### src/rtl/alu_pkg.sv
// alu_pkg: shared ALU widths, opcodes, issuer state and response entry types
package alu_pkg;
  localparam int DEF_DATA_W = 32;
  localparam int DEF_CTRL_W = 6;
  localparam int DEF_TAG_W = 4;
  localparam logic [5:0] ALU_ADD = 6'h20;
  localparam logic [5:0] ALU_SUB = 6'h22;
  localparam logic [5:0] ALU_AND = 6'h24;
  localparam logic [5:0] ALU_OR = 6'h25;
  localparam logic [5:0] ALU_SLT = 6'h2A;
  typedef enum logic {IDLE, WAIT} state_t;
  typedef struct packed {
    logic [DEF_DATA_W-1:0] result;
    logic zero;
    logic [DEF_TAG_W-1:0] tag;
  } alu_rsp_t;
endpackage

### src/rtl/alu_rsp_fifo.sv
// alu_rsp_fifo: first-word-fall-through response buffer with occupancy count
module alu_rsp_fifo
  import alu_pkg::*;
#(
  parameter int DEPTH = 2,
  parameter type entry_t = alu_rsp_t
) (
  input logic clk,
  input logic reset,
  input logic push,
  input entry_t din,
  input logic pop,
  output logic valid,
  output entry_t head,
  output logic [$clog2(DEPTH+1)-1:0] count
);
  localparam int CW = $clog2(DEPTH+1);
  localparam int PW = DEPTH > 1 ? $clog2(DEPTH) : 1;
  entry_t mem [DEPTH];
  logic [PW-1:0] rd, wr;
  logic do_push, do_pop;
  function automatic logic [PW-1:0] nxt(input logic [PW-1:0] p);
    return p == PW'(DEPTH - 1) ? '0 : p + 1'b1;
  endfunction
  assign valid = count != '0;
  assign head = valid ? mem[rd] : '0;
  assign do_pop = pop && valid;
  assign do_push = push && (count < CW'(DEPTH) || do_pop);
  always_ff @(posedge clk) begin
    if (do_push) mem[wr] <= din;
  end
  always_ff @(posedge clk) begin
    if (reset) begin
      rd <= '0;
      wr <= '0;
      count <= '0;
    end else begin
      if (do_push) wr <= nxt(wr);
      if (do_pop) rd <= nxt(rd);
      count <= count + CW'(do_push) - CW'(do_pop);
    end
  end
endmodule

### src/rtl/alu_op_issuer.sv
// alu_op_issuer: issues one ALU op at a time and buffers results (self-check under ALU_ISSUER_CHECK_EN)
module alu_op_issuer
  import alu_pkg::*;
#(
  parameter int DATA_W = DEF_DATA_W,
  parameter int CTRL_W = DEF_CTRL_W,
  parameter int ALU_LAT = 1,
  parameter int RSP_DEPTH = 2,
  parameter int TAG_W = DEF_TAG_W
) (
  input logic clk,
  input logic reset,
  input logic req_valid,
  output logic req_ready,
  input logic [DATA_W-1:0] req_a,
  input logic [DATA_W-1:0] req_b,
  input logic [CTRL_W-1:0] req_ctrl,
  input logic [TAG_W-1:0] req_tag,
  output logic [DATA_W-1:0] alu_a,
  output logic [DATA_W-1:0] alu_b,
  output logic [CTRL_W-1:0] alu_control,
  input logic [DATA_W-1:0] alu_result,
  input logic alu_zero,
  output logic rsp_valid,
  input logic rsp_ready,
  output logic [DATA_W-1:0] rsp_result,
  output logic rsp_zero,
  output logic [TAG_W-1:0] rsp_tag,
  output logic busy,
  output logic chk_err
);
  typedef struct packed {
    logic [DATA_W-1:0] result;
    logic zero;
    logic [TAG_W-1:0] tag;
  } rsp_t;
  localparam int CW = $clog2(RSP_DEPTH+1);
  state_t state;
  logic [2:0] cnt;
  logic [TAG_W-1:0] tag;
  logic capture, stage_valid;
  rsp_t stage, head;
  logic [CW-1:0] count;
  assign capture = state == WAIT && cnt == '0;
  assign busy = state != IDLE;
  assign req_ready = state == IDLE && ({1'b0, count} + (CW+1)'(stage_valid)) < (CW+1)'(RSP_DEPTH);
  always_ff @(posedge clk) begin
    if (reset) begin
      state <= IDLE;
      cnt <= '0;
      tag <= '0;
      alu_a <= '0;
      alu_b <= '0;
      alu_control <= '0;
      stage_valid <= 1'b0;
      stage <= '0;
    end else begin
      stage_valid <= capture;
      if (capture) stage <= '{result: alu_result, zero: alu_zero, tag: tag};
      if (state == IDLE && req_valid && req_ready) begin
        alu_a <= req_a;
        alu_b <= req_b;
        alu_control <= req_ctrl;
        tag <= req_tag;
        cnt <= 3'(ALU_LAT);
        state <= WAIT;
      end else if (state == WAIT) begin
        if (cnt != '0) cnt <= cnt - 3'd1;
        else state <= IDLE;
      end
    end
  end
  alu_rsp_fifo #(.DEPTH(RSP_DEPTH), .entry_t(rsp_t)) u_fifo (
    .clk(clk),
    .reset(reset),
    .push(stage_valid),
    .din(stage),
    .pop(rsp_ready),
    .valid(rsp_valid),
    .head(head),
    .count(count)
  );
  assign rsp_result = head.result;
  assign rsp_zero = head.zero;
  assign rsp_tag = head.tag;
`ifdef ALU_ISSUER_CHECK_EN
  logic [DATA_W-1:0] expected;
  logic known, bad;
  always_comb begin
    known = alu_control inside {CTRL_W'(ALU_ADD), CTRL_W'(ALU_SUB), CTRL_W'(ALU_AND), CTRL_W'(ALU_OR), CTRL_W'(ALU_SLT)};
    expected = alu_control == CTRL_W'(ALU_ADD) ? alu_a + alu_b :
               alu_control == CTRL_W'(ALU_SUB) ? alu_a - alu_b :
               alu_control == CTRL_W'(ALU_AND) ? alu_a & alu_b :
               alu_control == CTRL_W'(ALU_OR) ? alu_a | alu_b :
               alu_control == CTRL_W'(ALU_SLT) ? DATA_W'($signed(alu_a) < $signed(alu_b)) : '0;
  end
  assign bad = known && (alu_result != expected || alu_zero != (expected == '0));
  always_ff @(posedge clk) begin
    chk_err <= reset ? 1'b0 : chk_err | (capture && bad);
  end
`else
  assign chk_err = 1'b0;
`endif
endmodule

### config.mk
export PLATFORM = asap7
export DESIGN_NAME = alu_op_issuer
export DESIGN_NICKNAME = d
export VERILOG_FILES = /design/src/rtl/alu_pkg.sv /design/src/rtl/alu_rsp_fifo.sv /design/src/rtl/alu_op_issuer.sv
export SDC_FILE = /design/constraint.sdc
export NUM_CORES = 1
export LEC_CHECK = 0
export BUFFER_PORTS_ARGS = -buffer_cell BUFx3_ASAP7_75t_R
export CAP_MARGIN = 10
export CORE_MARGIN = 1
export CORE_UTILIZATION = 38
export CORNER = BC
export CTS_CLUSTER_SIZE = 40
export DETAILED_ROUTE_END_ITERATION = 8
export PLACE_DENSITY = 0.6
export SLEW_MARGIN = 20
export SYNTH_ARGS = -nofsm -noshare
export SYNTH_HDL_FRONTEND = slang
export SYNTH_SLANG_ARGS = --single-unit
### constraint.sdc
# times in ps, capacitances in fF
create_clock -name clk -period 210 [get_ports clk]
set_input_delay 21 -clock clk [delete_from_list [all_inputs] [get_ports clk]]
set_output_delay 21 -clock clk [all_outputs]
set_load 2 [all_outputs]
**After elaboration in Yosys (flattened, before gate mapping)**

Memory sizes are Yosys's and may differ from the RTL's. A register that Yosys moved wholly into a read port is not among the register bits.
Cells that the tools add are included.

- Register bits: 120
- Word-level logic and storage cells: 52
- Bits of input ports: 111
- Memories: 1
- Output and inout bits: 111
- Memory bits (writable): 74

Memories:

| name | depth | width | read ports | clocked after memory_dff | wr ports | RTL line | source |
|---|---|---|---|---|---|---|---|
| u_fifo.mem | 2 | 37 | 1 | 1 | 1 | alu_rsp_fifo.sv:19 | `entry_t mem [DEPTH];` |

- Reduce and logical (&&, ||, !) cells: 15
- Add/subtract/negate cells: 6
- $lt $le $gt $ge: 2
- Bitwise logic cells: 1
- Mux-type cells: 13

Operators by type and width:

| cell | count |
|---|---|
| 37-bit two-way mux | 1 |
| 1-bit two-way mux | 12 |
| 1-bit logical AND | 6 |
| 2-bit nonzero test | 3 |
| 2-bit AND reduction | 2 |
| 2-bit by 1-bit adder with 3-bit output | 1 |
| 3-bit zero test | 1 |
| 3-bit by 2-bit less-than comparator with 1-bit output (second input constant) | 1 |
| 3-bit nonzero test | 1 |
| 3-bit by 1-bit subtractor with 3-bit output (second input constant) | 1 |
| 1-bit adder (second input constant) | 2 |
| 2-bit by 1-bit adder with 2-bit output | 1 |
| 2-bit less-than comparator (second input constant) | 1 |
| 2-bit OR reduction | 1 |
| 2-bit by 1-bit subtractor with 2-bit output | 1 |
| 1-bit logical OR | 1 |
| 1-bit inverter | 1 |

**Logic depth before layout (Yosys ltp)**

Gate-level depths: netlist (run 1).

- Word-level depth: 6
- Depth in mapped cells: 7
- Mapped depth without buffers: 3

**By module**

From an unflattened synthesis (run 1), not the netlist that was laid out.

- Cell total of the unflattened synthesis: 912
- Area total of the unflattened synthesis: 119.294 µm²

By module, submodules not included:

| module | cells an instance | seq. area each (µm²) | area each (µm²) | times used |
|---|---|---|---|---|
| alu_op_issuer | 517 | 33.826 | 67.564 | 1 |
| alu_rsp_fifo | 395 | 23.036 | 51.730 | 1 |

**Worst setup path after synthesis (run 1)**

No wires, ideal clock.

- Path kind: reg2reg
- From: register u_fifo.count[1]
- To: register alu_a[0]
- Arrival time: 160.4 ps
- Clock period less this slack: 175.6 ps
- Path slack: 34.4 ps
- Buffers on the path: 4
- Stages on the path, launching flop included: 8
- Library setup time: 15.2 ps
- Required time: 194.8 ps
- Path through: DFFHQNx1 BUFx6f OA211x2 BUFx6f NAND2x2 BUFx3 BUFx6f OA211x2

- Word-level cells in the longest chain between the ends: 4

RTL lines:

| what | RTL line | source |
|---|---|---|
| start: declaration | alu_rsp_fifo.sv:15 | `output logic [$clog2(DEPTH+1)-1:0] count` |
| start signal: assignment | alu_rsp_fifo.sv:40 | `count <= count + CW'(do_push) - CW'(do_pop);` |
| 2-bit by 1-bit adder with 3-bit output | alu_op_issuer.sv:46 | `assign req_ready = state == IDLE && ({1'b0, count} + (CW+1)'(stage_valid)) < (CW+1)'(RSP_DEPTH);` |
| 3-bit by 2-bit less-than comparator with 1-bit output | alu_op_issuer.sv:46 |  |
| 1-bit logical AND | alu_op_issuer.sv:46 |  |
| 1-bit logical AND | alu_op_issuer.sv:60 | `if (state == IDLE && req_valid && req_ready) begin` |
| end signal: assignment | alu_op_issuer.sv:61 | `alu_a <= req_a;` |
| end: declaration | alu_op_issuer.sv:19 | `output logic [DATA_W-1:0] alu_a,` |

Every way passes these cells.
A chain may end at the register's enable or synchronous reset.

==> flow_metrics.env, run 1 <==
export IMPL_wl_m2_um=1200
export IMPL_min_to="stage[15]"
export IMPL_wl_per_cell_um=2.09
export IMPL_drc=0
export IMPL_grt_pass1_vias=9876
export IMPL_vdd_drop_max_v=0.00768
export IMPL_diodes=0
export IMPL_ys_top_cells_by_area="DFFHQNx1, OA211x2, INVx1"
export IMPL_skew_ps=5.70
export IMPL_grt_pass1_wl_um=4930
export IMPL_worstPathBufferInverterCount=3
export IMPL_rows=65
export IMPL_netlist_area_sq_um=122
export IMPL_cp_max_fo=7
export IMPL_critPathLaunchType="flop"
export IMPL_dpl_cell_area_sq_um=140
export IMPL_synth_warnings=1
export IMPL_cp_arrival_ps=198
export IMPL_final_common_cell="BUFx2"
export IMPL_slew_limit_headroom=0.639
export IMPL_p_int_uw=2910
export IMPL_rr_worst_depth=6
export IMPL_overflow=0
export IMPL_route_m4_wl_um=406
export IMPL_ys_types=23
export IMPL_worstHoldPathCells=4
export IMPL_p_sw_frac=0.274
export IMPL_clk_latency_ps=66
export IMPL_final_cell_mix="BUFx2, BUFx3, DFFHQNx1, INVx1, OA211x2"
export IMPL_p_seq_frac=0.468
export IMPL_cts_sinks=195
export IMPL_tns_ps=-258
export IMPL_final_cell_area_sq_um=169
export IMPL_slowest_stage="DFFHQNx2"
export IMPL_routed_via_count=10485
export IMPL_io_pins=222
export IMPL_dr_first_iter_drc_count=238
export IMPL_worst_ep_required_time_ps=189
export IMPL_worst_pin_slew_ps=116
export IMPL_slew_viol_final=0
export IMPL_ant_nets=0
export IMPL_post_route_period_util=1.04
export IMPL_cp_end_kind="output pin"
export IMPL_power_density_mw_per_mm2=23700
export IMPL_violations="negative setup slack"
export IMPL_wl_m3_um=1480
export IMPL_core_sq_um=313
export IMPL_min_from="alu_result[10]"
export IMPL_via_per_inst=6.83
export IMPL_die_area_sq_um=396
export IMPL_synth_nets=1041
export IMPL_dr_pass1_iters=4
export IMPL_die_h_um=19.9
export IMPL_place_congestion=0.554
export IMPL_final_hold_viol_count=0
export IMPL_clockBufferDepth=2
export IMPL_cts_max_level=4
export IMPL_dp_hpwl_um=1890
export IMPL_yosys_area_top_type_share=0.468
export IMPL_fin_ws_ps=-8.86
export IMPL_timing_rr_start="u_fifo.count[1]"
export IMPL_grt_max_degree=75
export IMPL_synth_seq_cells=195
export IMPL_critPathTopFamily="buffers and inverters"
export IMPL_p_leak_uw=0.111
export IMPL_track_usage=0.0983
export IMPL_max_freq_ghz=4.57
export IMPL_clk_pin_slew_ps=16
export IMPL_die_x_um=19.9
export IMPL_min_path_type="primary input to flop"
export IMPL_rsz0062_at_grt="yes"
export IMPL_timing_reg2reg_setup_slack_ps=12
export IMPL_drt_total_wl_um=3210
export IMPL_initial_utilization=0.389
export IMPL_syn_inst=930
export IMPL_r2r_end="alu_a[0]"
export IMPL_syn_to_final_growth_pct=39.0
export IMPL_crit_type="flop to output pin"
export IMPL_setup_viol=37
export IMPL_outcome="finished, violations left"
export IMPL_synth_seq_area_share=0.468
export IMPL_switchingPower_uw=1100
export IMPL_portBuffers=220
export IMPL_cts_root_buf="BUFx4"
export IMPL_power_uw=4010
export IMPL_avgSynthCellArea_sq_um=0.131
export IMPL_pwr_share_comb=0.227
export IMPL_critPathMaxStageDelay_ps=46
export IMPL_cp_common_cell="BUFx6f"
export IMPL_numCtsBuffers=17
export IMPL_maxCapViolCount=0
export IMPL_period_minus_slack_ps=219
export IMPL_cts_tree="built"
export IMPL_holdWs_ps=2.76
export IMPL_layout_nets=1503
export IMPL_crit_chain="BUFx6f > BUFx12f > NAND2x1 > OA211x2 > BUFx6f"
export IMPL_yosysTopAreaCell="DFFHQNx1"
export IMPL_drive_gt1_frac=0.556
export IMPL_pwr_share_clk=0.305
[kinds of logic (layout without fill, tap and decap cells)]
family | Yosys count | count (layout) | share of synthesized area
other | 1 | 1 | 0.000360
buffers and inverters | 254 | 729 | 0.124
flip-flops | 195 | 195 | 0.468
AND/OR/NAND/NOR | 166 | 166 | 0.130
AO/OA/AOI/OAI | 314 | 314 | 0.278
[power by group through the flow]
stage               logic, uW  registers, uW  clock network, uW
floorplan                 583           1910                  0
global placement          756           1920                  0
detailed placement        760           1920                  0
CTS                       896           1880               1230
global route              954           1880               1270
finish                    911           1870               1220
[worst min-delay path, stage by stage]
cell     delay [ps]
BUFx2            10
BUFx3            11
OR3x1            10
OA211x2          16
[worst max path at each step]
stage | startpoint | end | slack (ps) | depth (start not counted)
floorplan | u_fifo.count[1] | alu_a[0] | 34 | 7
global placement | stage_valid | u_fifo.mem[1][5] | 18 | 5
detailed placement | stage_valid | u_fifo.mem[1][7] | 18 | 5
CTS | flop | rsp_tag[3] | -8 | 5
global route | u_fifo.count[0] | rsp_result[30] | -17 | 5
finish | flop | rsp_tag[3] | -9 | 5
[synth_stat cells]
library cell / n
DFFHQNx1: 195
INVx1: 155
OA211x2: 152
BUFx2: 84
AO21x1: 76
OA21x2: 44
AND4x1: 39
AOI21x1: 39
NAND2x1: 39
OR3x1: 39
OR4x1: 37
BUFx6f: 9
AND2x2: 4
BUFx3: 4
NOR2x1: 3
AND3x1: 2
BUFx12f: 2
OAI21x1: 2
NAND2x2: 1
NAND3x1: 1
OA31x2: 1
OR2x2: 1
TIELOx1: 1
[registers in the layout (all words and copies together) (netlist names), named ones only]
register / flops
alu_b: 32
alu_control: 6
stage: 37
stage_valid: 1
u_fifo.count: 2
busy: 1
tag: 4
u_fifo.mem: 74
u_fifo.rd: 1
u_fifo.wr: 1
alu_a: 32
cnt: 3
[per-stage QoR]
stage                util  setup slack, ps  std cells
floorplan               -             34.4        930
global placement    0.448             18.4       1216
detailed placement  0.448             18.4       1216
CTS                 0.534            -7.69       1514
global route        0.540            -16.9       1535
finish              0.540            -8.86       1535
[cell type report]
cell class / count / area (sq um)
Fill cell: 1605 / 144
Sequential cell: 195 / 56.9
Multi-Input combinational cell: 480 / 49.7
Timing Repair Buffer: 542 / 45.7
Inverter: 155 / 6.79
Clock buffer: 20 / 4.27
Tap cell: 130 / 3.79
Clock inverter: 12 / 1.90
Tie cell: 1 / 0.0437
[metal layers]
metal  up-vias  track usage  share of wire
M7           -            0              0
M6           0            0              0
M4         134       0.0489           0.13
M3         666        0.188           0.46
M2        5555        0.219           0.37
M5           0       0.0258          0.038
M1        4130            -              -
[timing repair]
| item | 4_1_cts | 5_1_grt |
|---|---|---|
| endpoints found under the setup margin | 39 | 39 |
| setup buffers | 7 | 2 |
| resized for setup | 28 | 7 |
| hold buffers | 253 | 16 |
| endpoints found under the hold margin | 112 | 15 |
| pin swaps | 1 | 2 |
| cloned | 6 | 3 |
Note: power is estimated with default switching activity, not from simulation.
==> run 2, diff against run 1 <==
Settings changed: SYNTH_HIERARCHICAL set to 1, SYNTH_MINIMUM_KEEP_SIZE set to 0.
==> run 2 against run 1 <==
The run still ends with negative setup slack unresolved. Largest power group unchanged. Highest routed layer is now M6. Non-clock buffer count is 12 lower. Critical path depth stayed put. Flip-flop and latch count stayed put. Clock-buffer cell count stayed put. Die area is 1.7% lower. Power is 0.99% lower. Critical endpoint unchanged. Fmax is 1.3% lower.
==> flow_metrics.env, run 2 <==
export IMPL_outcome="finished, violations left"
export IMPL_violations="negative setup slack"
export IMPL_ys_top_cells_by_area="DFFHQNx1, OA211x2, AO21x1"
export IMPL_cts_tree="built"
export IMPL_dp_slack_ps=24.9
export IMPL_synth_most_common_cell="DFFHQNx1"
export IMPL_stdcell_count=1530
export IMPL_clk_pin_slew_ps=18
export IMPL_diodes=0
export IMPL_clockBufferDepth=2
export IMPL_rows=65
export IMPL_via_per_inst=6.33
export IMPL_die_x_um=19.7
export IMPL_use_m2=0.202
export IMPL_slew_limit_headroom=0.707
export IMPL_critPathLaunchType="flop"
export IMPL_worstPathBufferInverterCount=3
export IMPL_ys_types=25
export IMPL_wl_per_cell_um=1.91
export IMPL_worstHoldPathCells=4
export IMPL_io_pins=222
export IMPL_reg_top3="u_fifo/mem x74, stage x37"
export IMPL_power_uw=3970
export IMPL_path_depth=5
export IMPL_numCtsBuffers=17
export IMPL_clk_latency_ps=63
export IMPL_use_m3=0.170
export IMPL_die_h_um=19.7
export IMPL_holdWs_ps=3.42
export IMPL_syn_inst=912
export IMPL_worst_pin_slew_ps=93.7
export IMPL_fillers=1544
export IMPL_grt_pass1_wl_um=4500
export IMPL_critPathTopFamily="buffers and inverters"
export IMPL_rsz0062_at_grt="yes"
export IMPL_tns_ps=-328
export IMPL_cts_root_buf="BUFx4"
export IMPL_power_density_mw_per_mm2=23900
export IMPL_crit_chain="BUFx3 > NAND2x1 > BUFx6f > OA211x2 > BUFx6f"
export IMPL_cts_max_level=4
export IMPL_core_sq_um=310
export IMPL_max_freq_ghz=4.51
export IMPL_avgSynthCellArea_sq_um=0.131
export IMPL_final_hold_viol_count=0
export IMPL_dr_pass1_iters=4
export IMPL_maxCapViolCount=0
export IMPL_fin_ws_ps=-11.7
export IMPL_final_cell_mix="BUFx2, BUFx3, DFFHQNx1, INVx1, OA211x2"
export IMPL_switchingPower_uw=1090
export IMPL_rr_worst_depth=8
export IMPL_dp_hpwl_um=1660
export IMPL_synth_ff_type="DFFHQNx1"
export IMPL_yosysTopAreaCell="DFFHQNx1"
export IMPL_drt_total_wl_um=2930
export IMPL_grt_pass1_vias=9080
export IMPL_p_sw_frac=0.274
export IMPL_ant_nets=0
export IMPL_grt_busiest_layer="M2"
export IMPL_cp_common_cell="BUFx6f"
export IMPL_critPathMaxStageDelay_ps=40
export IMPL_grt_util_m4=0.0457
export IMPL_yosys_area_top_type_share=0.477
export IMPL_synth_seq_cells=195
export IMPL_largest_reg_flops=74
export IMPL_synth_warnings=33
export IMPL_top_register="u_fifo/mem"
export IMPL_skew_ps=4.03
export IMPL_period_minus_slack_ps=222
export IMPL_cp_end_kind="output pin"
export IMPL_pwr_share_comb=0.235
export IMPL_place_congestion=0.539
export IMPL_syn_to_final_growth_pct=39.3
export IMPL_cp_arrival_ps=201
export IMPL_overflow=0
export IMPL_post_route_period_util=1.06
export IMPL_slowest_stage="DFFHQNx1"
export IMPL_dp_cells=1213
export IMPL_slew_viol_final=0
export IMPL_min_path_type="primary input to flop"
export IMPL_cts_sinks=195
export IMPL_portBuffers=220
export IMPL_dr_first_iter_drc_count=233
export IMPL_die_area_sq_um=389
export IMPL_track_usage=0.0896
export IMPL_grt_max_degree=67
export IMPL_synth_nets=1023
export IMPL_initial_utilization=0.385
export IMPL_worst_ep_required_time_ps=189
export IMPL_synth_commonest_cells="DFFHQNx1, INVx1, OA211x2"
export IMPL_cp_max_fo=4
export IMPL_netlist_area_sq_um=119
export IMPL_final_common_cell="BUFx2"
export IMPL_routed_via_count=9691
export IMPL_crit_type="flop to output pin"
export IMPL_drive_gt1_frac=0.581
export IMPL_layout_nets=1498
export IMPL_vdd_drop_max_v=0.00646
export IMPL_p_seq_frac=0.470
export IMPL_pwr_share_clk=0.295
export IMPL_p_int_uw=2880
export IMPL_drc=0
export IMPL_setup_viol=37
export IMPL_synthArstFlopShare=0
export IMPL_synth_seq_area_share=0.477
export IMPL_p_leak_uw=0.109
==> run 2: cell count changes after synthesis, sizes merged, moves of 4 or more <==
cell   change
AO21      +72
BUF       -24
INV        +4
OA21      -36
NOR2      +74
OR4       -37
OR3       -36
NAND2      +7
AND4      -36
AOI21     -34
OR2       +32
==> run 2: worst paths after layout <==
kind / slack, ps / start / to
hold / removal: 3 / alu_result[17] / stage[22]
hold reg to reg: 41 / stage[17] / u_fifo/mem[0][17]
setup / recovery: -12 / u_fifo/count[0] / rsp_tag[3]
setup reg to reg: 5 / stage_valid / tag[2]
==> run 2: cell families (layout without fill, tap and decap cells) <==
| logic type | after synthesis | count (layout) | share of synthesized area |
|---|---|---|---|
| buf+inv | 234 | 721 | 0.122 |
| compound gates | 314 | 314 | 0.277 |
| flops | 195 | 195 | 0.477 |
| other cells | 1 | 1 | 0.000367 |
| simple gates | 168 | 169 | 0.124 |
==> run 2: tightest hold or removal path: stages <==
cell	delay, ps
BUFx2	11
BUFx3	12
OR2x2	15
OA211x2	23
==> run 2: per-layer routing <==
layer / routed length (um) / vias up
M1: - / 3939
M3: 1320 / 567
M4: 324 / 113
M7: 0 / -
M2: 1190 / 5070
M5: 97 / 2
M6: 2 / 0
==> run 2: per-stage QoR <==
stage	util	cell area (sq um)
final	0.536	166
after floorplan	-	119
after global placement	0.444	138
after detailed placement	0.444	138
after CTS	0.532	165
after global routing	0.536	166
==> run 2: layout make-up <==
class / instances / area [sq um] / share of cell area
Clock buffer: 20 / 3.95 / 0.0238
Clock inverter: 12 / 1.98 / 0.0119
Inverter: 159 / 7.01 / 0.0422
Multi-Input combinational cell: 483 / 48.1 / 0.289
Sequential cell: 195 / 56.9 / 0.342
Tap cell: 130 / 3.79 / 0.0228
Tie cell: 1 / 0.0437 / 0.000263
Timing Repair Buffer: 530 / 44.5 / 0.268
==> run 2: power groups by stage <==
stage / Clock [uW] / Sequential (uW) / Combinational (uW)
after floorplan: 0 / 1900 / 632
after global placement: 0 / 1910 / 793
after detailed placement: 0 / 1910 / 795
after CTS: 1190 / 1860 / 921
after global routing: 1220 / 1870 / 977
final: 1170 / 1860 / 934
==> run 2: what timing repair did <==
item,4_1_cts,5_1_grt
hold buffers,253,10
endpoints found under the hold margin,114,10
resized for setup,20,15
setup endpoints to repair,39,79
setup buffers,11,1
pin swaps,2,2
gates cloned,7,3
==> run 3, diff against run 2 <==
Settings changed: CORE_MARGIN 1 to unset, HOLD_SLACK_MARGIN set to 8.0.
==> run 3 against run 2 <==
The run still ends with negative setup slack unresolved. Worst setup slack gained 0.17 ps. Clock skew shrank 0.10 ps. Cell count grew 4.2%. Cell area grew 2.9%. Non-clock buffer count grew 65. Via count grew 3.1%. Clock power is essentially flat.
==> flow_metrics.env, run 3 (same netlist as run 2, synthesis figures left out) <==
export IMPL_outcome="finished, violations left"
export IMPL_violations="negative setup slack"
export IMPL_wl_m2_um=1180
export IMPL_cts_tree="built"
export IMPL_dr_pass1_iters=4
export IMPL_timing_rr_start="u_fifo/count[0]"
export IMPL_grt_pass1_wl_um=4470
export IMPL_timing_reg2reg_setup_slack_ps=13
export IMPL_grt_max_degree=67
export IMPL_min_from="req_b[1]"
export IMPL_numCtsBuffers=17
export IMPL_top_register="u_fifo/mem"
export IMPL_final_common_cell="BUFx2"
export IMPL_syn_to_final_growth_pct=43.4
export IMPL_critPathMaxStageDelay_ps=40
export IMPL_via_per_inst=6.26
export IMPL_dp_slack_ps=24.9
export IMPL_min_path_type="primary input to flop"
export IMPL_grt_pass1_vias=9131
export IMPL_r2r_end="alu_b[29]"
export IMPL_io_pins=222
export IMPL_crit_type="flop to output pin"
export IMPL_post_route_util=0.552
export IMPL_clk_latency_ps=63
export IMPL_stdcell_count=1595
export IMPL_clockBufferDepth=2
export IMPL_p_leak_uw=0.112
export IMPL_skew_ps=3.93
export IMPL_cp_max_fo=4
export IMPL_worstPathBufferInverterCount=3
export IMPL_core_sq_um=310
export IMPL_worstHoldPathCells=5
export IMPL_portBuffers=220
export IMPL_slowest_stage="DFFHQNx1"
export IMPL_slew_limit_headroom=0.700
export IMPL_overflow=0
export IMPL_cp_arrival_ps=201
export IMPL_layout_nets=1563
export IMPL_cp_end_kind="output pin"
export IMPL_power_density_mw_per_mm2=23400
export IMPL_wl_per_cell_um=1.92
export IMPL_fillers=1545
export IMPL_post_route_period_util=1.05
export IMPL_drc=0
export IMPL_critPathTopFamily="buffers and inverters"
export IMPL_clk_pin_slew_ps=17
export IMPL_rsz0062_at_grt="yes"
export IMPL_setup_viol=37
export IMPL_cts_root_buf="BUFx4"
export IMPL_ant_nets=0
export IMPL_crit_chain="BUFx3 > NAND2x1 > BUFx6f > OA211x2 > BUFx6f"
export IMPL_place_congestion=0.539
export IMPL_dp_hpwl_um=1660
export IMPL_tns_ps=-325
export IMPL_die_x_um=19.7
export IMPL_worst_pin_slew_ps=95.9
export IMPL_routed_via_count=9989
export IMPL_diodes=0
export IMPL_multi_input_area_sq_um=48.1
export IMPL_maxCapViolCount=0
export IMPL_fin_ws_ps=-11.5
export IMPL_holdWs_ps=10.4
export IMPL_slew_viol_final=0
export IMPL_route_m4_wl_um=364
export IMPL_rr_worst_depth=7
export IMPL_cp_common_cell="BUFx6f"
export IMPL_largest_reg_flops=74
export IMPL_max_freq_ghz=4.51
export IMPL_critPathLaunchType="flop"
export IMPL_dp_cells=1213
export IMPL_drive_gt1_frac=0.601
export IMPL_final_cell_mix="BUFx2, BUFx3, DFFHQNx1, INVx1, OA211x2"
export IMPL_cts_sinks=195
export IMPL_final_hold_viol_count=0
export IMPL_worst_ep_required_time_ps=189
export IMPL_cts_max_level=4
export IMPL_rows=65
export IMPL_wl_m3_um=1420
export IMPL_die_area_sq_um=389
export IMPL_initial_utilization=0.385
export IMPL_min_to="alu_b[1]"
export IMPL_drt_total_wl_um=3060
export IMPL_seq_area_sq_um=56.9
export IMPL_track_usage=0.0889
export IMPL_period_minus_slack_ps=222
export IMPL_die_h_um=19.7
export IMPL_vdd_drop_max_v=0.00688
export IMPL_dr_first_iter_drc_count=241
export IMPL_reg_top3="u_fifo/mem x74, stage x37"
-- run 3: cell types whose count changed in the layout (fill, tap and decap cells not counted), sizes merged --
cell  change
BUF      +65
-- run 3: metrics by stage --
stage	total power, uW	cell area (sq um)
after floorplan	2530	119
after global placement	2700	138
after detailed placement	2700	138
after CTS	3970	165
after global routing	4110	171
final	4000	171
-- run 3: final cells by class --
cell class | instances | area share
Clock buffer | 20 | 0.0231
Clock inverter | 12 | 0.0116
Inverter | 159 | 0.0410
Multi-Input combinational cell | 483 | 0.281
Sequential cell | 195 | 0.333
Tap cell | 130 | 0.0222
Tie cell | 1 | 0.000256
Timing Repair Buffer | 595 | 0.288
-- run 3: worst reg2reg max path, delay by kind of cell, from the launching register on --
kind,cells,stage delay [ps]
buf+inv,4,75
compound gates,3,80
flops,1,39
-- run 3: how the worst max path moves through the flow --
stage,start,endpoint,slack (ps),depth (start not counted)
after floorplan,u_fifo/count[0],alu_b[17],26,6
after global placement,u_fifo/count[0],alu_a[10],26,5
after detailed placement,u_fifo/count[0],alu_a[11],25,5
after CTS,u_fifo/count[0],rsp_zero,-13,5
after global routing,u_fifo/count[0],rsp_result[1],-20,5
final,u_fifo/count[0],rsp_tag[3],-12,5
-- run 3: per-layer routing --
metal | part of all wire | track usage | up-vias
M5 | 0.029 | 0.0214 | 0
M1 | - | - | 4069
M2 | 0.39 | 0.198 | 5199
M6 | 0 | 0 | 0
M4 | 0.12 | 0.0485 | 115
M3 | 0.46 | 0.169 | 606
M7 | 0 | 0 | -
-- run 3: repair_timing --
item,in CTS,in global routing
setup buffers,11,4
hold endpoints to repair,115,54
gates resized for setup,20,17
gates cloned,7,4
pin swaps,2,3
setup endpoints to repair,39,98
hold buffers,253,72
-- run 3: power breakdown --
group / switching (uW) / internal (uW) / leakage [uW]
Clock: 597 / 575 / 0.00487
Sequential: 128 / 1740 / 0.0309
Combinational: 376 / 591 / 0.0762
